<file path="config.mk">
export PLATFORM = ihp-sg13g2
export DESIGN_NAME = mem_port_arbiter_flat
export DESIGN_NICKNAME = d
export VERILOG_FILES = /design/src/rtl/mem_port_arbiter_pkg.sv /design/src/rtl/mem_port_arbiter_if.sv /design/src/rtl/mem_port_arbiter_starve_ctr.sv /design/src/rtl/mem_port_arbiter.sv /design/src/flat_wrapper.sv
export SDC_FILE = /design/constraint.sdc
export NUM_CORES = 1
export LEC_CHECK = 0
export BUFFER_PORTS_ARGS = -buffer_cell sg13g2_buf_2
export CAP_MARGIN = 0
export CORE_MARGIN = 20
export CORE_UTILIZATION = 45
export CTS_CLUSTER_SIZE = 6
export DETAILED_ROUTE_END_ITERATION = 8
export PLACE_DENSITY = 0.85
export SLEW_MARGIN = 10
export SYNTH_ARGS = -nofsm -noshare
export SYNTH_HDL_FRONTEND = slang
export SYNTH_SLANG_ARGS = --single-unit
</file>
<file path="constraint.sdc">
create_clock -name clock -period 3.35 [get_ports clock]
set_clock_uncertainty 0.15 [all_clocks]
set_input_delay 0.1675 -clock clock [delete_from_list [all_inputs] [get_ports clock]]
set_output_delay 0.1675 -clock clock [all_outputs]
set_load 0.1 [all_outputs]
</file>
<file path="src/rtl/mem_port_arbiter_pkg.sv">
// Shared definitions for the memory port arbiter: FSM state encodings,
// transaction owner encoding and the "no write" byte-enable constant.
package mem_arb_defs;

  typedef enum logic [1:0] {
    ST_IDLE = 2'd0,
    ST_BUSY = 2'd1,
    ST_DONE = 2'd2
  } state_t;

  typedef enum logic {
    OWN_PIPE = 1'b0,
    OWN_FB   = 1'b1
  } owner_t;

  localparam logic [1:0] WREN_NONE = 2'b00;

  localparam int ADDR_W = 17;
  localparam int DATA_W = 8;

endpackage

</file>
<file path="src/rtl/mem_port_arbiter_if.sv">
// Bus bundle between the MEM stage, the frame-buffer DMA, the arbiter and
// the memory I/O unit. The slave modport is the arbiter's view; the master
// modport is the view of everything around it (requesters plus memory).
interface mem_port_arbiter_if;

  logic        pipe_req;
  logic [1:0]  pipe_wren;
  logic [16:0] pipe_addr;
  logic [7:0]  pipe_wdata_top;
  logic [7:0]  pipe_wdata_bot;
  logic        pipe_ack;
  logic        pipe_stall;

  logic        fb_req;
  logic [16:0] fb_addr;
  logic        fb_ack;

  logic [7:0]  rdata_top;
  logic [7:0]  rdata_bot;

  logic [16:0] address;
  logic [1:0]  mem_wren;
  logic [7:0]  mem_write_data_top;
  logic [7:0]  mem_write_data_bot;
  logic [7:0]  mem_read_data_top;
  logic [7:0]  mem_read_data_bot;

  modport slave (
    input  pipe_req, pipe_wren, pipe_addr, pipe_wdata_top, pipe_wdata_bot,
    input  fb_req, fb_addr,
    input  mem_read_data_top, mem_read_data_bot,
    output pipe_ack, pipe_stall, fb_ack, rdata_top, rdata_bot,
    output address, mem_wren, mem_write_data_top, mem_write_data_bot
  );

  modport master (
    output pipe_req, pipe_wren, pipe_addr, pipe_wdata_top, pipe_wdata_bot,
    output fb_req, fb_addr,
    output mem_read_data_top, mem_read_data_bot,
    input  pipe_ack, pipe_stall, fb_ack, rdata_top, rdata_bot,
    input  address, mem_wren, mem_write_data_top, mem_write_data_bot
  );

endinterface

</file>
<file path="src/rtl/mem_port_arbiter_starve_ctr.sv">
// Saturating starvation counter for the frame-buffer requester. Counts pipe
// grants made while the DMA is waiting; at_limit forces the next grant to fb.
// Only instantiated when MEM_ARB_FAIRNESS_EN is defined.
module mem_arb_starve_ctr #(
  parameter int MAX = 4
) (
  input  logic clock,
  input  logic nreset,
  input  logic clr,
  input  logic inc,
  output logic at_limit
);

  localparam int W = $clog2(MAX + 1);
  localparam logic [W-1:0] LIMIT = W'(MAX);

  logic [W-1:0] count;

  // Clear has priority over increment; the count saturates at LIMIT.
  always_ff @(posedge clock or negedge nreset) begin
    if (!nreset) begin
      count <= '0;
    end else if (clr) begin
      count <= '0;
    end else if (inc && (count != LIMIT)) begin
      count <= count + W'(1);
    end else begin
      count <= count;
    end
  end

  assign at_limit = (count == LIMIT);

endmodule

</file>
<file path="src/rtl/mem_port_arbiter.sv">
// Arbiter for the single memory I/O port shared by the MEM pipeline stage
// and the frame-buffer scan-out DMA. Fixed pipe priority by default; define
// MEM_ARB_FAIRNESS_EN to bound how long the DMA can be starved.
// Each access: one arbitration cycle, MEM_LAT held cycles, one ack cycle.
module mem_port_arbiter
  import mem_arb_defs::*;
#(
  parameter int MEM_LAT     = 2,
  parameter int FB_MAX_WAIT = 4
) (
  input  logic              clock,
  input  logic              nreset,
  mem_port_arbiter_if.slave bus
);

  localparam int CNT_W = $clog2(MEM_LAT + 1);
  localparam logic [CNT_W-1:0] CNT_LAST = CNT_W'(MEM_LAT - 1);

  state_t           state;
  owner_t           owner;
  logic [CNT_W-1:0] cnt;
  logic [16:0]      address;
  logic [1:0]       mem_wren;
  logic [7:0]       wdata_top;
  logic [7:0]       wdata_bot;
  logic [7:0]       rdata_top;
  logic [7:0]       rdata_bot;
  logic             pipe_ack;
  logic             fb_ack;

  logic grant_fb;
  logic grant_pipe;

`ifdef MEM_ARB_FAIRNESS_EN
  logic starve_at_limit;
  logic starve_inc;
  logic starve_clr;

  // The DMA wins when the pipe is idle or when it has waited long enough.
  always_comb begin
    grant_fb   = bus.fb_req & (~bus.pipe_req | starve_at_limit);
    grant_pipe = bus.pipe_req & ~grant_fb;
  end

  // Starvation counting only happens at arbitration time.
  always_comb begin
    starve_inc = (state == ST_IDLE) & grant_pipe & bus.fb_req;
    starve_clr = (state == ST_IDLE) & (grant_fb | ~bus.fb_req);
  end

  mem_arb_starve_ctr #(
    .MAX (FB_MAX_WAIT)
  ) u_starve_ctr (
    .clock    (clock),
    .nreset   (nreset),
    .clr      (starve_clr),
    .inc      (starve_inc),
    .at_limit (starve_at_limit)
  );
`else
  // Strict pipe priority: the DMA only gets the port when the pipe is quiet.
  always_comb begin
    grant_fb   = bus.fb_req & ~bus.pipe_req;
    grant_pipe = bus.pipe_req;
  end
`endif

  // Arbitration FSM: grants in IDLE, holds the access for MEM_LAT cycles in
  // BUSY, then issues a single ack in DONE before re-arbitrating.
  always_ff @(posedge clock or negedge nreset) begin
    if (!nreset) begin
      state     <= ST_IDLE;
      owner     <= OWN_PIPE;
      cnt       <= '0;
      address   <= 17'd0;
      mem_wren  <= WREN_NONE;
      wdata_top <= 8'd0;
      wdata_bot <= 8'd0;
      rdata_top <= 8'd0;
      rdata_bot <= 8'd0;
      pipe_ack  <= 1'b0;
      fb_ack    <= 1'b0;
    end else begin
      case (state)
        ST_IDLE: begin
          pipe_ack <= 1'b0;
          fb_ack   <= 1'b0;
          cnt      <= '0;
          if (grant_pipe) begin
            state     <= ST_BUSY;
            owner     <= OWN_PIPE;
            address   <= bus.pipe_addr;
            mem_wren  <= bus.pipe_wren;
            wdata_top <= bus.pipe_wdata_top;
            wdata_bot <= bus.pipe_wdata_bot;
          end else if (grant_fb) begin
            state     <= ST_BUSY;
            owner     <= OWN_FB;
            address   <= bus.fb_addr;
            mem_wren  <= WREN_NONE;
            wdata_top <= 8'd0;
            wdata_bot <= 8'd0;
          end else begin
            state     <= ST_IDLE;
            address   <= 17'd0;
            mem_wren  <= WREN_NONE;
            wdata_top <= 8'd0;
            wdata_bot <= 8'd0;
          end
        end
        ST_BUSY: begin
          // A write is a single pulse in the first held cycle.
          mem_wren <= WREN_NONE;
          cnt      <= cnt + CNT_W'(1);
          if (cnt == CNT_LAST) begin
            state     <= ST_DONE;
            rdata_top <= bus.mem_read_data_top;
            rdata_bot <= bus.mem_read_data_bot;
            address   <= 17'd0;
            wdata_top <= 8'd0;
            wdata_bot <= 8'd0;
            pipe_ack  <= (owner == OWN_PIPE);
            fb_ack    <= (owner == OWN_FB);
          end else begin
            state <= ST_BUSY;
          end
        end
        ST_DONE: begin
          state    <= ST_IDLE;
          cnt      <= '0;
          pipe_ack <= 1'b0;
          fb_ack   <= 1'b0;
        end
        default: begin
          state    <= ST_IDLE;
          cnt      <= '0;
          address  <= 17'd0;
          mem_wren <= WREN_NONE;
          pipe_ack <= 1'b0;
          fb_ack   <= 1'b0;
        end
      endcase
    end
  end

  assign bus.address            = address;
  assign bus.mem_wren           = mem_wren;
  assign bus.mem_write_data_top = wdata_top;
  assign bus.mem_write_data_bot = wdata_bot;
  assign bus.rdata_top          = rdata_top;
  assign bus.rdata_bot          = rdata_bot;
  assign bus.pipe_ack           = pipe_ack;
  assign bus.fb_ack             = fb_ack;
  // Stall stays combinational so the pipeline releases in the ack cycle.
  assign bus.pipe_stall         = bus.pipe_req & ~pipe_ack;

endmodule

</file>
<file path="src/flat_wrapper.sv">
// flat-port wrapper written by rule: the top's interface ports become plain ports
module mem_port_arbiter_flat import mem_arb_defs::*;
#(
  parameter int MEM_LAT     = 2,
  parameter int FB_MAX_WAIT = 4
)
  (clock, nreset, bus_pipe_req, bus_pipe_wren, bus_pipe_addr, bus_pipe_wdata_top, bus_pipe_wdata_bot, bus_fb_req, bus_fb_addr, bus_mem_read_data_top, bus_mem_read_data_bot, bus_pipe_ack, bus_pipe_stall, bus_fb_ack, bus_rdata_top, bus_rdata_bot, bus_address, bus_mem_wren, bus_mem_write_data_top, bus_mem_write_data_bot);
  mem_port_arbiter_if bus_i ();
  input  logic clock;
  input  logic nreset;
  input wire logic [$bits(bus_i.pipe_req)-1:0] bus_pipe_req;
  input wire logic [$bits(bus_i.pipe_wren)-1:0] bus_pipe_wren;
  input wire logic [$bits(bus_i.pipe_addr)-1:0] bus_pipe_addr;
  input wire logic [$bits(bus_i.pipe_wdata_top)-1:0] bus_pipe_wdata_top;
  input wire logic [$bits(bus_i.pipe_wdata_bot)-1:0] bus_pipe_wdata_bot;
  input wire logic [$bits(bus_i.fb_req)-1:0] bus_fb_req;
  input wire logic [$bits(bus_i.fb_addr)-1:0] bus_fb_addr;
  input wire logic [$bits(bus_i.mem_read_data_top)-1:0] bus_mem_read_data_top;
  input wire logic [$bits(bus_i.mem_read_data_bot)-1:0] bus_mem_read_data_bot;
  output wire logic [$bits(bus_i.pipe_ack)-1:0] bus_pipe_ack;
  output wire logic [$bits(bus_i.pipe_stall)-1:0] bus_pipe_stall;
  output wire logic [$bits(bus_i.fb_ack)-1:0] bus_fb_ack;
  output wire logic [$bits(bus_i.rdata_top)-1:0] bus_rdata_top;
  output wire logic [$bits(bus_i.rdata_bot)-1:0] bus_rdata_bot;
  output wire logic [$bits(bus_i.address)-1:0] bus_address;
  output wire logic [$bits(bus_i.mem_wren)-1:0] bus_mem_wren;
  output wire logic [$bits(bus_i.mem_write_data_top)-1:0] bus_mem_write_data_top;
  output wire logic [$bits(bus_i.mem_write_data_bot)-1:0] bus_mem_write_data_bot;
  assign bus_i.pipe_req = bus_pipe_req;
  assign bus_i.pipe_wren = bus_pipe_wren;
  assign bus_i.pipe_addr = bus_pipe_addr;
  assign bus_i.pipe_wdata_top = bus_pipe_wdata_top;
  assign bus_i.pipe_wdata_bot = bus_pipe_wdata_bot;
  assign bus_i.fb_req = bus_fb_req;
  assign bus_i.fb_addr = bus_fb_addr;
  assign bus_i.mem_read_data_top = bus_mem_read_data_top;
  assign bus_i.mem_read_data_bot = bus_mem_read_data_bot;
  assign bus_pipe_ack = bus_i.pipe_ack;
  assign bus_pipe_stall = bus_i.pipe_stall;
  assign bus_fb_ack = bus_i.fb_ack;
  assign bus_rdata_top = bus_i.rdata_top;
  assign bus_rdata_bot = bus_i.rdata_bot;
  assign bus_address = bus_i.address;
  assign bus_mem_wren = bus_i.mem_wren;
  assign bus_mem_write_data_top = bus_i.mem_write_data_top;
  assign bus_mem_write_data_bot = bus_i.mem_write_data_bot;
  mem_port_arbiter #(.MEM_LAT(MEM_LAT), .FB_MAX_WAIT(FB_MAX_WAIT)) u_core (.clock(clock), .nreset(nreset), .bus(bus_i));
endmodule
</file>
-- After elaboration in Yosys (flattened, before gate mapping)
Index checks and enable logic that the tools add are counted.
- equality and inequality tests: 4
- add/subtract/negate cells: 1
- reduce and logical (&&, ||, !) cells: 7
- muxes and demuxes: 22
- bitwise operators: 6
- operators by type and width (operator ; number):
    2-to-1 mux 17 bit ; 3
    one-hot mux 17 bit (3 select lines) ; 1
    one-hot mux 8 bit (2 select lines) ; 2
    2-to-1 mux 8 bit ; 3
    2-to-1 mux 2 bit ; 4
    one-hot mux 2 bit (2 select lines) ; 2
    AND reduction 2 bit ; 4
    2-to-1 mux 1 bit ; 7
    == test 2 x 1 -> 1 bit (second input constant) ; 2
    inverter 1 bit ; 4
    nonzero test 2 bit ; 2
    adder 2 x 1 -> 2 bit (second input constant) ; 1
    bitwise AND 1 bit ; 2
    == test 2 bit (second input constant) ; 1
    logical NOT 2 bit ; 1
    inequality test 2 x 1 -> 1 bit (second input constant) ; 1
- word-level logic and storage cells: 51
- output and inout bits: 54
- register bits after elaboration: 58
- bits of input ports: 72

-- Longest topological paths before layout
Gate-level depths: netlist of run 1.
- depth in word-level cells: 5
- mapped depth: 7
- depth with buffers taken out: 4

-- Least setup slack after synthesis of run 1
No wires, ideal clock.
- kind: reg-to-output
- start point: register u_core.pipe_ack (netlist: u_core.bus.pipe_ack)
- end point: output port bus_pipe_stall
- stages on the path, launching flop included: 2
- slack: 1.899 ns
- buffers on the path: 0
- required time: 3.032 ns
- arrival time: 1.134 ns
- cell sequence: dfrbpq_1 -> nor2_1
- longest elaborated chain between the ends: 2
- ends and longest elaborated chain (element ; line ; text):
    start, declared ; mem_port_arbiter.sv:28 ; logic pipe_ack;
    start signal, assigned ; mem_port_arbiter.sv:122 ; pipe_ack <= (owner == OWN_PIPE);
    inverter 1 bit ; mem_port_arbiter.sv:155 ; assign bus.pipe_stall = bus.pipe_req & ~pipe_ack;
    bitwise AND 1 bit ; mem_port_arbiter.sv:155 ;
    end, declared ; flat_wrapper.sv:21 ; output wire logic [$bits(bus_i.pipe_stall)-1:0] bus_pipe_stall;
Every way passes these cells.

-- Worst setup path in the final report of run 1
- start point: register u_core.state[0]
- end point: register u_core.address[9] (netlist: u_core.bus.address[9])
- longest elaborated chain between the ends: 3
- elaborated cells between the ends (all ways): 7
- classes of those cells: eq/ne (3); mux (1); bitwise (1); reduce/logical (2)
- ends and longest elaborated chain (element ; line ; text):
    start, declared ; mem_port_arbiter.sv:19 ; state_t state;
    start signal, assigned ; mem_port_arbiter.sv:72 ; state <= ST_IDLE;
    start signal, assigned ; mem_port_arbiter.sv:90 ; state <= ST_BUSY;
    start signal, assigned ; mem_port_arbiter.sv:97 ; state <= ST_BUSY;
    == test 2 x 1 -> 1 bit / == test 2 bit (equally long branches) ; mem_port_arbiter.sv:84 ; case (state)
    inequality test 2 x 1 -> 1 bit (no line) / inverter 1 bit (equally long branches) ; - ;
    AND reduction 2 bit (no line) ; - ;
    end signal, assigned ; mem_port_arbiter.sv:92 ; address <= bus.pipe_addr;
    end signal, assigned ; mem_port_arbiter.sv:99 ; address <= bus.fb_addr;
    end, declared ; mem_port_arbiter.sv:22 ; logic [16:0] address;
Several ways; a longest one is shown, not always the timed one.
A chain may end at the register's enable or synchronous reset.

==> results of run 1 <==
[logic make-up after synthesis]
kind of cell / after synthesis
DFF: 58
and+or+nand+nor: 84
muxes: 16
buffers and inverters: 16
AOI/OAI and AO/OA: 42
[Yosys cell counts, drive strengths merged]
cell type	instances	share of area [%]
nor4	1	0.49
a21oi	2	0.41
o21ai	18	3.7
nor2	8	1.4
nor3	1	0.37
nand2	68	11
a221oi	1	0.33
buf	13	4.7
mux2	16	6.5
and2	1	0.20
inv	3	0.37
a22oi	19	4.6
nor2b	1	0.20
a21o	2	0.57
nand2b	4	1.1
dfrbpq	58	64
[routing by layer]
layer / global-route usage, % / routed length (µm) / vias to the layer above
Metal3: 10.8 / 4400 / 66
Metal4: 0.695 / 519 / 0
Metal1: - / - / 1239
Metal5: 0 / 0 / -
Metal2: 24.6 / 7130 / 1075
[layout make-up]
type	instances	area (µm²)	share of cell area [%]
flip-flops and latches	58	2840	39.9
repair buffers	220	2470	34.6
multi-input cells	142	1380	19.3
clock buffers	17	392	5.50
clock inverters	6	32.7	0.458
inverters	3	16.3	0.229
[through the flow]
step	hold slack, ps	total power [mW]	setup slack [ps]	util (%)
floorplan	113	2.65	1900	-
global placement	119	2.90	2000	59.3
global route	77.5	3.73	1430	76.3
detailed placement	124	2.93	1920	59.3
finish	50.9	3.60	1570	76.3
CTS	31.9	3.59	1600	76.3
[where the power goes]
part	internal (mW)	switching, mW
Clock	0.364	0.196
Sequential	1.32	0.0910
Combinational	0.435	1.19
[sequential cells by signal, indices dropped and copies added (netlist names)]
signal	flops
u_core.bus.address	17
u_core.bus.mem_wren	2
u_core.state	2
u_core.owner	1
u_core.bus.pipe_ack	1
u_core.bus.mem_write_data_top	8
u_core.bus.fb_ack	1
u_core.bus.rdata_bot	8
u_core.bus.rdata_top	8
u_core.bus.mem_write_data_bot	8
u_core.cnt	2
[placed cells by master, fill, tap and decap left out, types with 9 or more instances in the layout]
master         count
buf_2            125
dlygate4sd3_1     71
nand2_1           68
dfrbpq_1          58
buf_1             24
a22oi_1           19
o21ai_1           18
mux2_1            16
buf_8             16
inv_1              9
[timing repair]
action | 4_1_cts | 5_1_grt
hold buffers | 71 | 0
hold endpoints to repair | 52 | 0
endpoints found under the setup margin | 0 | 0
[critical path, stage by stage (launching register included)]
cell           delay, ps
dfrbpq_1             180
buf_1                160
nor3_2               180
buf_1                210
buf_1                220
a22oi_1              120
dlygate4sd3_1        410
nand2_1               40
[worst max path at each step]
stage	end	slack (ps)
final	u_core.bus.address[9]	1570
after global routing	u_core.bus.address[14]	1430
after CTS	u_core.bus.address[8]	1600
after detailed placement	u_core.bus.address[8]	1920
after global placement	u_core.bus.rdata_bot[4]	2000
after floorplan	bus_pipe_stall	1900
==> out/results.txt, run 1 <==
Setup crit start - u_core.state[0]
Tapcell Cnt - 0
Share of synthesized area occupied by flip-flops and latches - 63.9%
Hold path startpoint - bus_pipe_req
Synth unique cells - 21
Placeable Area - 9340 µm²
Post-route cell area - 7130 µm²
Resized cells post-CTS - 0
Tightest slew margin relative to the limit - 86.3%
Count of maximum capacitance violations - 0
Violations in the final reports - max-fanout violations
Detailed-router iteration count before antenna repair - 4
Startpoint-to-endpoint class of the critical path - flip-flop to flip-flop
Static leakage power - 212 nW
Count of pins over their slew limit - 0
Site row count - 25
Share of final-layout standard cells stronger than drive strength 1 - 33.0%
Worst Reg-to-Reg Cells - 7
Residual antenna-violating net count after detailed routing - 0
Number of max-fanout violations in the final report - 1
Area of placed instances - 5540 µm²
First-pass GRT wire length - 18100 µm
Synthesized-area fraction occupied by xor and xnor cells - 0%
Worst reg2reg setup slack - 1570 ps
Count of input and output buffers - 125
Total global routing track utilization - 8.55%
Via count - 2380
Number of antenna diodes - 0
Antenna violations before repair - 0
Launch instance of the worst register-to-register path - u_core.state[0]
RSZ-0062 raised after global routing - no
Number of DRC violations after detailed routing - 0
Die Wd - 139 µm
Class of the tightest hold or removal check - primary input to flip-flop
Compound-Gate Fraction of Synth Area - 9.62%
Number of endpoints with negative hold slack in the final report - 0
FF+latch count, synth - 58
Buffers inserted during post-CTS setup optimization - 0
Total clock buffers created by CTS - 17
Time the worst path needs with I/O delays and setup - 1780 ps
FILL cells - 367
Largest net degree at the start of global routing - 17
Die outline area - 19400 µm²
Kind of capture point of the worst setup path - flip-flop
Via density - 5.34
Synthesized area divided by synthesized cell count - 20.6 µm²
Die Ht - 139 µm
Worst Hold Endpoint - u_core.bus.mem_wren[0]
Cell count of the worst hold path - 5
Global placer's final weighted congestion - 0.571
Clock tree from TritonCTS - done
Maximum fanout along the worst path - 8
Sinks on Clock Net - 58
Mapped Cells - 216
Final number of setup-violating endpoints - 0
Final global-route overflow total - 0
Least-Margin Pin Slew - 343 ps
CTS H-Tree Depth - 4
Later-pin clock latency in the skew report - 330 ps
Net count of the mapped netlist - 288
Netlist area before placement - 4450 µm²
Layout net count - 514
Worst path arrival time - 1840 ps
Area growth from synthesis to layout - 60.3%
VDD IR max - 0.00518 V
Maximum clock insertion buffer count - 2
Clock-pin slew reported for the worst setup and hold paths after clock tree synthesis - 30 ps
Non-filler instance count after layout - 446
WL per Instance - 27.0 µm
Highest achievable clock rate - 561 MHz
Reg2Reg Capture Point - u_core.bus.address[9]
Combinational family with the most area after synthesis - simple AND/OR/NAND/NOR gates
Sort of element at the start of the critical path - flip-flop
Initial drt markers - 181
Power per unit of standard cell area - 505 nW/µm²
Placed wire-length estimate after detailed placement - 8280 µm
Part of the cycle the worst path needs - 53.2%
Required time of the worst setup path - 3410 ps
Proportion of synthesized area in mux cells - 6.53%
Simple logic cell fraction of the synthesized area - 14.8%
Effective utilization at floorplan - 47.6%
Status - finished with violations
CTS Root Buffer Type - buf_4
Vias in the first global route - 2446
Number of warnings reported in the yosys synthesis log - 1
Total placed cells including tap cells - 352
Count of pins on the block boundary - 126
Drt total wl - 12000 µm
Setup TNS - 0 ps
(Power assumes the default switching activity.)
==> run 2, diff against run 1 <==
--- a/config.mk
+++ b/config.mk
@@ -5,13 +5,14 @@
 export SDC_FILE = /design/constraint.sdc
 export NUM_CORES = 1
 export LEC_CHECK = 0
+export ABC_AREA = 1
 export BUFFER_PORTS_ARGS = -buffer_cell sg13g2_buf_2
 export CAP_MARGIN = 0
 export CORE_MARGIN = 20
 export CORE_UTILIZATION = 45
 export CTS_CLUSTER_SIZE = 6
 export DETAILED_ROUTE_END_ITERATION = 8
-export PLACE_DENSITY = 0.85
+export PLACE_DENSITY = 0.83
 export SLEW_MARGIN = 10
 export SYNTH_ARGS = -nofsm -noshare
 export SYNTH_HDL_FRONTEND = slang
==> constraint.sdc (replaced) <==
create_clock -name clock -period 1.8 [get_ports clock]
set_clock_uncertainty 0.15 [all_clocks]
set_input_delay 0.09 -clock clock [delete_from_list [all_inputs] [get_ports clock]]
set_output_delay 0.09 -clock clock [all_outputs]
set_load 0.1 [all_outputs]
==> run 2 against run 1 <==
The run still ends with max-fanout violations unresolved. First-iteration DRC count increased by 11%. Power is 97% higher. Non-clock buffer count is 16 higher. Clock-buffer cell count unchanged. Synthesized area rose by 11%. Sequential cell count is the same. Combinational power up 100%. Clock power is 86% higher. Core utilization grew 0.084 points. Setup slack got worse by 1400 ps.
==> out/results.txt, run 2 <==
Count of pins on the block boundary - 126
Number of antenna diodes - 0
Share of synthesized area occupied by flip-flops and latches - 57.8%
Critical Path Sink - u_core.bus.address[7]
Number of warnings reported in the yosys synthesis log - 1
Startpoint-to-endpoint class of the critical path - flip-flop to flip-flop
Metal2 WL - 8060 µm
CTS H-Tree Depth - 4
Residual antenna-violating net count after detailed routing - 0
Die Ht - 145 µm
Biggest area contributors in the synthesized netlist - dfrbpq_1 (58%), nand2_1 (11%), nand2_2 (5.8%)
Final number of setup-violating endpoints - 0
Highest achievable clock rate - 620 MHz
WL per Instance - 25.4 µm
Clock tree from TritonCTS - done
Maximum clock insertion buffer count - 2
Reg2Reg Capture Point - u_core.bus.address[7]
Total global routing track utilization - 8.92%
Violations in the final reports - max-fanout violations
Status - finished with violations
Maximum fanout along the worst path - 8
Share of final-layout standard cells stronger than drive strength 1 - 35.8%
Number of DRC violations after detailed routing - 0
Area growth from synthesis to layout - 59.0%
Placed wire-length estimate after detailed placement - 9040 µm
Placeable Area - 10200 µm²
Drt total wl - 13600 µm
Resized cells post-CTS - 0
Smallest hold slack - 129 ps
Synthesized area divided by synthesized cell count - 17.0 µm²
Routed wl Metal4 - 622 µm
Metal3 wire length - 4910 µm
Via count - 2782
Sort of element at the start of the critical path - flip-flop
Most flops, register - u_core.bus.address
Number of flip-flops in the largest register - 17
First-pass GRT wire length - 20500 µm
Site row count - 26
Top post-synthesis cells by count - nand2_1 (72), dfrbpq_1 (58), nand2_2 (26), inv_1 (25), o21ai_1 (22)
Total clock buffers created by CTS - 17
Launch instance of the worst register-to-register path - u_core.state[0]
Effective utilization at floorplan - 48.0%
Static leakage power - 228 nW
FILL cells - 424
RSZ-0062 raised after global routing - no
Detailed-router iteration count before antenna repair - 5
Worst reg2reg setup slack - 190 ps
Number of endpoints with negative hold slack in the final report - 0
Later-pin clock latency in the skew report - 320 ps
Chain of cells forming the critical path - nor2_2, nand2_2, buf_4, buf_1, nor2b_1, nor2_1, dlygate4sd3_1, nand2_2
Final global-route overflow total - 0
Post-synth top area cell - dfrbpq_1
Most common cell after layout, fill and taps aside - buf_2
Count of maximum capacitance violations - 0
Time the worst path needs with I/O delays and setup - 1610 ps
Via density - 5.19
Most used cells in the layout excluding fill and tap cells - buf_2 (125), dlygate4sd3_1 (79), nand2_1 (72)
Buffers inserted during post-CTS setup optimization - 0
Class of the tightest hold or removal check - flip-flop to flip-flop
Required time of the worst setup path - 1850 ps
Setup TNS - 0 ps
Largest net degree at the start of global routing - 17
Global placer's final weighted congestion - 0.596
Most instantiated library cell after synthesis - nand2_1
Synth unique cells - 15
Worst Reg-to-Reg Cells - 8
Number of max-fanout violations in the final report - 1
Tapcell Cnt - 0
Vias in the first global route - 2774
Count of input and output buffers - 125
Least-Margin Pin Slew - 227 ps
Power per unit of standard cell area - 905 nW/µm²
Initial drt markers - 201
CP max stage cell - dlygate4sd3_1
Worst path arrival time - 1660 ps
CTS Root Buffer Type - buf_4
Clock-pin slew reported for the worst setup and hold paths after clock tree synthesis - 30 ps
Area share of the leading cell type in the synthesized netlist - 57.8%
Most instantiated flip-flop cell in the synthesis netlist - dfrbpq_1
Mapped Cells - 289
Max stage delay on crit path - 390 ps
Antenna violations before repair - 0
Die Wd - 145 µm
Crit path top cell by count - nand2_2
Kind of capture point of the worst setup path - flip-flop
Layout net count - 604
FF+latch count, synth - 58
Netlist area before placement - 4920 µm²
Part of the cycle the worst path needs - 89.5%
VDD IR max - 0.0113 V
Tightest slew margin relative to the limit - 90.9%
Sinks on Clock Net - 58
Count of pins over their slew limit - 0
Die outline area - 20900 µm²
Net count of the mapped netlist - 361
Setup crit start - u_core.state[0]
Cell count of the worst hold path - 1
## run 2: changes by cell type after synthesis, sizes merged, moves of 4 or more
| cell | delta |
|---|---|
| a22oi | -19 |
| nand2b | -4 |
| o21ai | +4 |
| inv | +24 |
| nand4 | +16 |
| nand2 | +30 |
| mux2 | -16 |
| nor2 | +13 |
| nor2b | +34 |
## run 2: timing repair
item,in CTS,in global routing
endpoints found under the hold margin,57,0
hold buffers,79,0
endpoints found under the setup margin,0,0
## run 2: kinds of logic (layout without fill, tap and decap cells)
kind of cell | Yosys count | in the layout | share of synthesized area, %
buffers and inverters | 39 | 286 | 7.12
DFF | 58 | 58 | 57.8
and+or+nand+nor | 170 | 170 | 31.0
AOI/OAI and AO/OA | 22 | 22 | 4.06
## run 2: area by class of cell
class / instances / area (µm²) / share of cell area, %
flip-flops and latches: 58 / 2840 / 36.4
repair buffers: 236 / 2660 / 34.1
multi-input cells: 192 / 1730 / 22.1
clock buffers: 17 / 392 / 5.01
inverters: 27 / 161 / 2.07
clock inverters: 6 / 32.7 / 0.418
## run 2: per-stage QoR
step	power (mW)	area, µm²	utilization (%)	cells	setup slack (ps)
after floorplan	5.16	4920	-	289	427
after global placement	5.73	6100	59.6	434	587
after detailed placement	5.78	6100	59.6	434	531
after CTS	7.04	7820	76.4	536	212
after global routing	7.34	7820	76.4	536	102
final	7.07	7820	76.4	536	188
## run 2: worst min path at each step
stage,startpoint,end
2_1_floorplan,nreset,u_core.bus.address[0]
3_3_place_gp,bus_pipe_wren[1],u_core.bus.mem_wren[1]
3_5_place_dp,bus_pipe_wren[0],u_core.bus.mem_wren[0]
4_1_cts,u_core.owner,u_core.bus.pipe_ack
5_1_grt,bus_pipe_wren[0],u_core.bus.mem_wren[0]
6_report,u_core.owner,u_core.bus.pipe_ack
## run 2: metal layers
metal	GRT usage, %	vias up	part of all wire [%]
Metal5	0	-	0
Metal4	0.263	0	4.6
Metal3	11.7	109	36
Metal2	25.5	1230	59
Metal1	-	1443	-
## run 2: where the power goes
group	internal (mW)	total (mW)	switching, mW
registers	2.52	2.74	0.222
logic	0.807	3.29	2.48
clock network	0.676	1.04	0.362
total	4.00	7.07	3.07
## run 2: critical path, delay by kind of cell, from the launching register on
family                 cells  cell delay, ps
DFF                        1             240
buffers and inverters      3             690
and+or+nand+nor            5             420
==> run 3, diff against run 2 <==
--- a/config.mk
+++ b/config.mk
@@ -13,6 +13,7 @@
 export CTS_CLUSTER_SIZE = 6
 export DETAILED_ROUTE_END_ITERATION = 8
 export PLACE_DENSITY = 0.83
+export REMOVE_ABC_BUFFERS = 1
 export SLEW_MARGIN = 10
 export SYNTH_ARGS = -nofsm -noshare
 export SYNTH_HDL_FRONTEND = slang
==> run 3 against run 2 <==
The run still ends with max-fanout violations unresolved. Power is 0.38% lower. Register-to-register slack better by 70 ps. Combinational power is essentially flat. Critical path depth decreased by 1. Clock-buffer cell count is the same. Die area unchanged. Critical endpoint is now u_core.bus.address[0]. Highest routed layer unchanged.
==> out/results.txt, run 3 (synthesis results as in run 2) <==
Sinks on Clock Net - 58
Portion of total power attributed to sequential cells - 38.8%
FILL cells - 445
Area of the multi-input gates - 1730 µm²
Number of max-fanout violations in the final report - 1
Worst Reg-to-Reg Cells - 7
Largest net degree at the start of global routing - 17
Total clock buffers created by CTS - 17
Setup TNS - 0 ps
Launch instance of the worst register-to-register path - u_core.state[0]
Initial drt markers - 164
Final number of setup-violating endpoints - 0
RSZ-0062 raised after global routing - no
Most common cell after layout, fill and taps aside - buf_2
Vias in the first global route - 2843
Power per unit of standard cell area - 910 nW/µm²
WL per Instance - 24.6 µm
Count of pins over their slew limit - 0
Antenna violations before repair - 0
Placed wire-length estimate after detailed placement - 9110 µm
Global placer's final weighted congestion - 0.584
Clock tree from TritonCTS - done
Total placed cells including tap cells - 436
Hold path startpoint - u_core.owner
First-pass GRT wire length - 19900 µm
Number of DRC violations after detailed routing - 0
Routed wl Metal4 - 451 µm
Fraction of power spent switching nets - 43.4%
Proportion of power drawn by the clock network - 14.8%
Placeable Area - 10200 µm²
Post-route cell area - 7740 µm²
Status - finished with violations
Number of antenna diodes - 0
Highest achievable clock rate - 647 MHz
Layout net count - 601
Worst reg2reg setup slack - 250 ps
Area of placed instances - 6110 µm²
Required time of the worst setup path - 1860 ps
Worst Hold Endpoint - u_core.bus.pipe_ack
VDD IR max - 0.00655 V
Area growth from synthesis to layout - 57.5%
Switching power summed over all nets - 3.06 mW
Drt total wl - 13100 µm
Least-Margin Pin Slew - 230 ps
CP bufs+invs - 2
Most flops, register - u_core.bus.address
Via count - 2738
Grt Metal3 use - 12.0%
Metal4 GRT Util - 0.460%
Worst setup slack before clock tree synthesis - 573 ps
Via density - 5.14
Max stage delay on crit path - 380 ps
Cell count of the worst hold path - 1
CTS Root Buffer Type - buf_4
Tightest slew margin relative to the limit - 90.8%
Residual antenna-violating net count after detailed routing - 0
Chain of cells forming the critical path - nor2_2, nand2_2, buf_1, nor2b_1, nor2_1, dlygate4sd3_1, nand2_1
Final global-route overflow total - 0
Die Wd - 145 µm
Setup WS post-layout - 253 ps
Comb pwr share - 46.4%
Number of endpoints with negative hold slack in the final report - 0
Site row count - 26
Die Ht - 145 µm
Count of pins on the block boundary - 126
Most used cells in the layout excluding fill and tap cells - buf_2 (125), dlygate4sd3_1 (74), nand2_1 (72)
Reg2Reg Capture Point - u_core.bus.address[0]
Time the worst path needs with I/O delays and setup - 1550 ps
Tapcell Cnt - 0
Seq. cell area - 2840 µm²
Non-filler instance count after layout - 533
Count of input and output buffers - 125
Number of flip-flops in the largest register - 17
Maximum fanout along the worst path - 8
Internal - 3.99 mW
Global-route track usage on Metal2 - 23.8%
Clock-pin slew reported for the worst setup and hold paths after clock tree synthesis - 30 ps
Effective utilization at floorplan - 48.0%
Count of maximum capacitance violations - 0
CTS H-Tree Depth - 4
Startpoint-to-endpoint class of the critical path - flip-flop to flip-flop
Worst path arrival time - 1600 ps
Most congested layer reported by global routing - Metal2
Later-pin clock latency in the skew report - 320 ps
CP max stage cell - dlygate4sd3_1
Metal3 wire length - 5180 µm
Total global routing track utilization - 8.69%
Class of the tightest hold or removal check - flip-flop to flip-flop
Share of final-layout standard cells stronger than drive strength 1 - 35.8%
Metal2 WL - 7480 µm
Maximum clock insertion buffer count - 2
Gate family responsible for the most delay along the worst path - buffers and inverters
Sort of element at the start of the critical path - flip-flop
Kind of capture point of the worst setup path - flip-flop
Part of the cycle the worst path needs - 85.9%
Die outline area - 20900 µm²
Final total power - 7.05 mW
Static leakage power - 229 nW
Violations in the final reports - max-fanout violations
Detailed-router iteration count before antenna repair - 4
run 3: cell types whose count changed in the layout (fill, tap and decap cells not counted), sizes merged:
cell,before,now
buf,174,176
dlygate4sd3,79,74
run 3: power groups by stage:
stage / clock (mW) / combinational [mW] / sequential (mW)
2_1_floorplan: 0 / 0.648 / 4.37
3_3_place_gp: 0 / 3.00 / 2.73
3_5_place_dp: 0 / 3.05 / 2.74
4_1_cts: 1.06 / 3.25 / 2.73
5_1_grt: 1.11 / 3.43 / 2.77
6_report: 1.04 / 3.27 / 2.73
run 3: per-layer routing:
metal	vias up	part of all wire, %
Metal5	-	0
Metal4	0	3.4
Metal3	67	39
Metal2	1242	57
Metal1	1429	-
run 3: worst max path at each step:
stage / startpoint / end / cells after the start / slack [ps]
2_1_floorplan: u_core.bus.pipe_ack / bus_pipe_stall / 1 / 430
3_3_place_gp: u_core.state[0] / u_core.bus.rdata_top[7] / 6 / 620
3_5_place_dp: u_core.state[0] / u_core.bus.rdata_top[7] / 6 / 570
4_1_cts: u_core.state[0] / u_core.bus.address[0] / 7 / 280
5_1_grt: u_core.state[0] / u_core.bus.address[3] / 7 / 170
6_report: u_core.state[0] / u_core.bus.address[0] / 7 / 250
run 3: area by class of cell:
type	count	area share (%)
clock inverters	6	0.422
multi-input cells	192	22.3
clock buffers	17	5.06
inverters	27	2.09
flip-flops and latches	58	36.7
repair buffers	233	33.4
run 3: metrics by stage:
stage	hold WS (ps)	util, %
global route	143	75.6
finish	134	75.6
CTS	132	75.6
global placement	108	59.7
floorplan	37.0	-
detailed placement	112	59.7
run 3: timing repair:
action | CTS | global route
hold buffers | 74 | 0
endpoints found under the setup margin | 0 | 0
resized for setup | 0 | 0
endpoints found under the hold margin | 57 | 0
setup buffers | 0 | 0
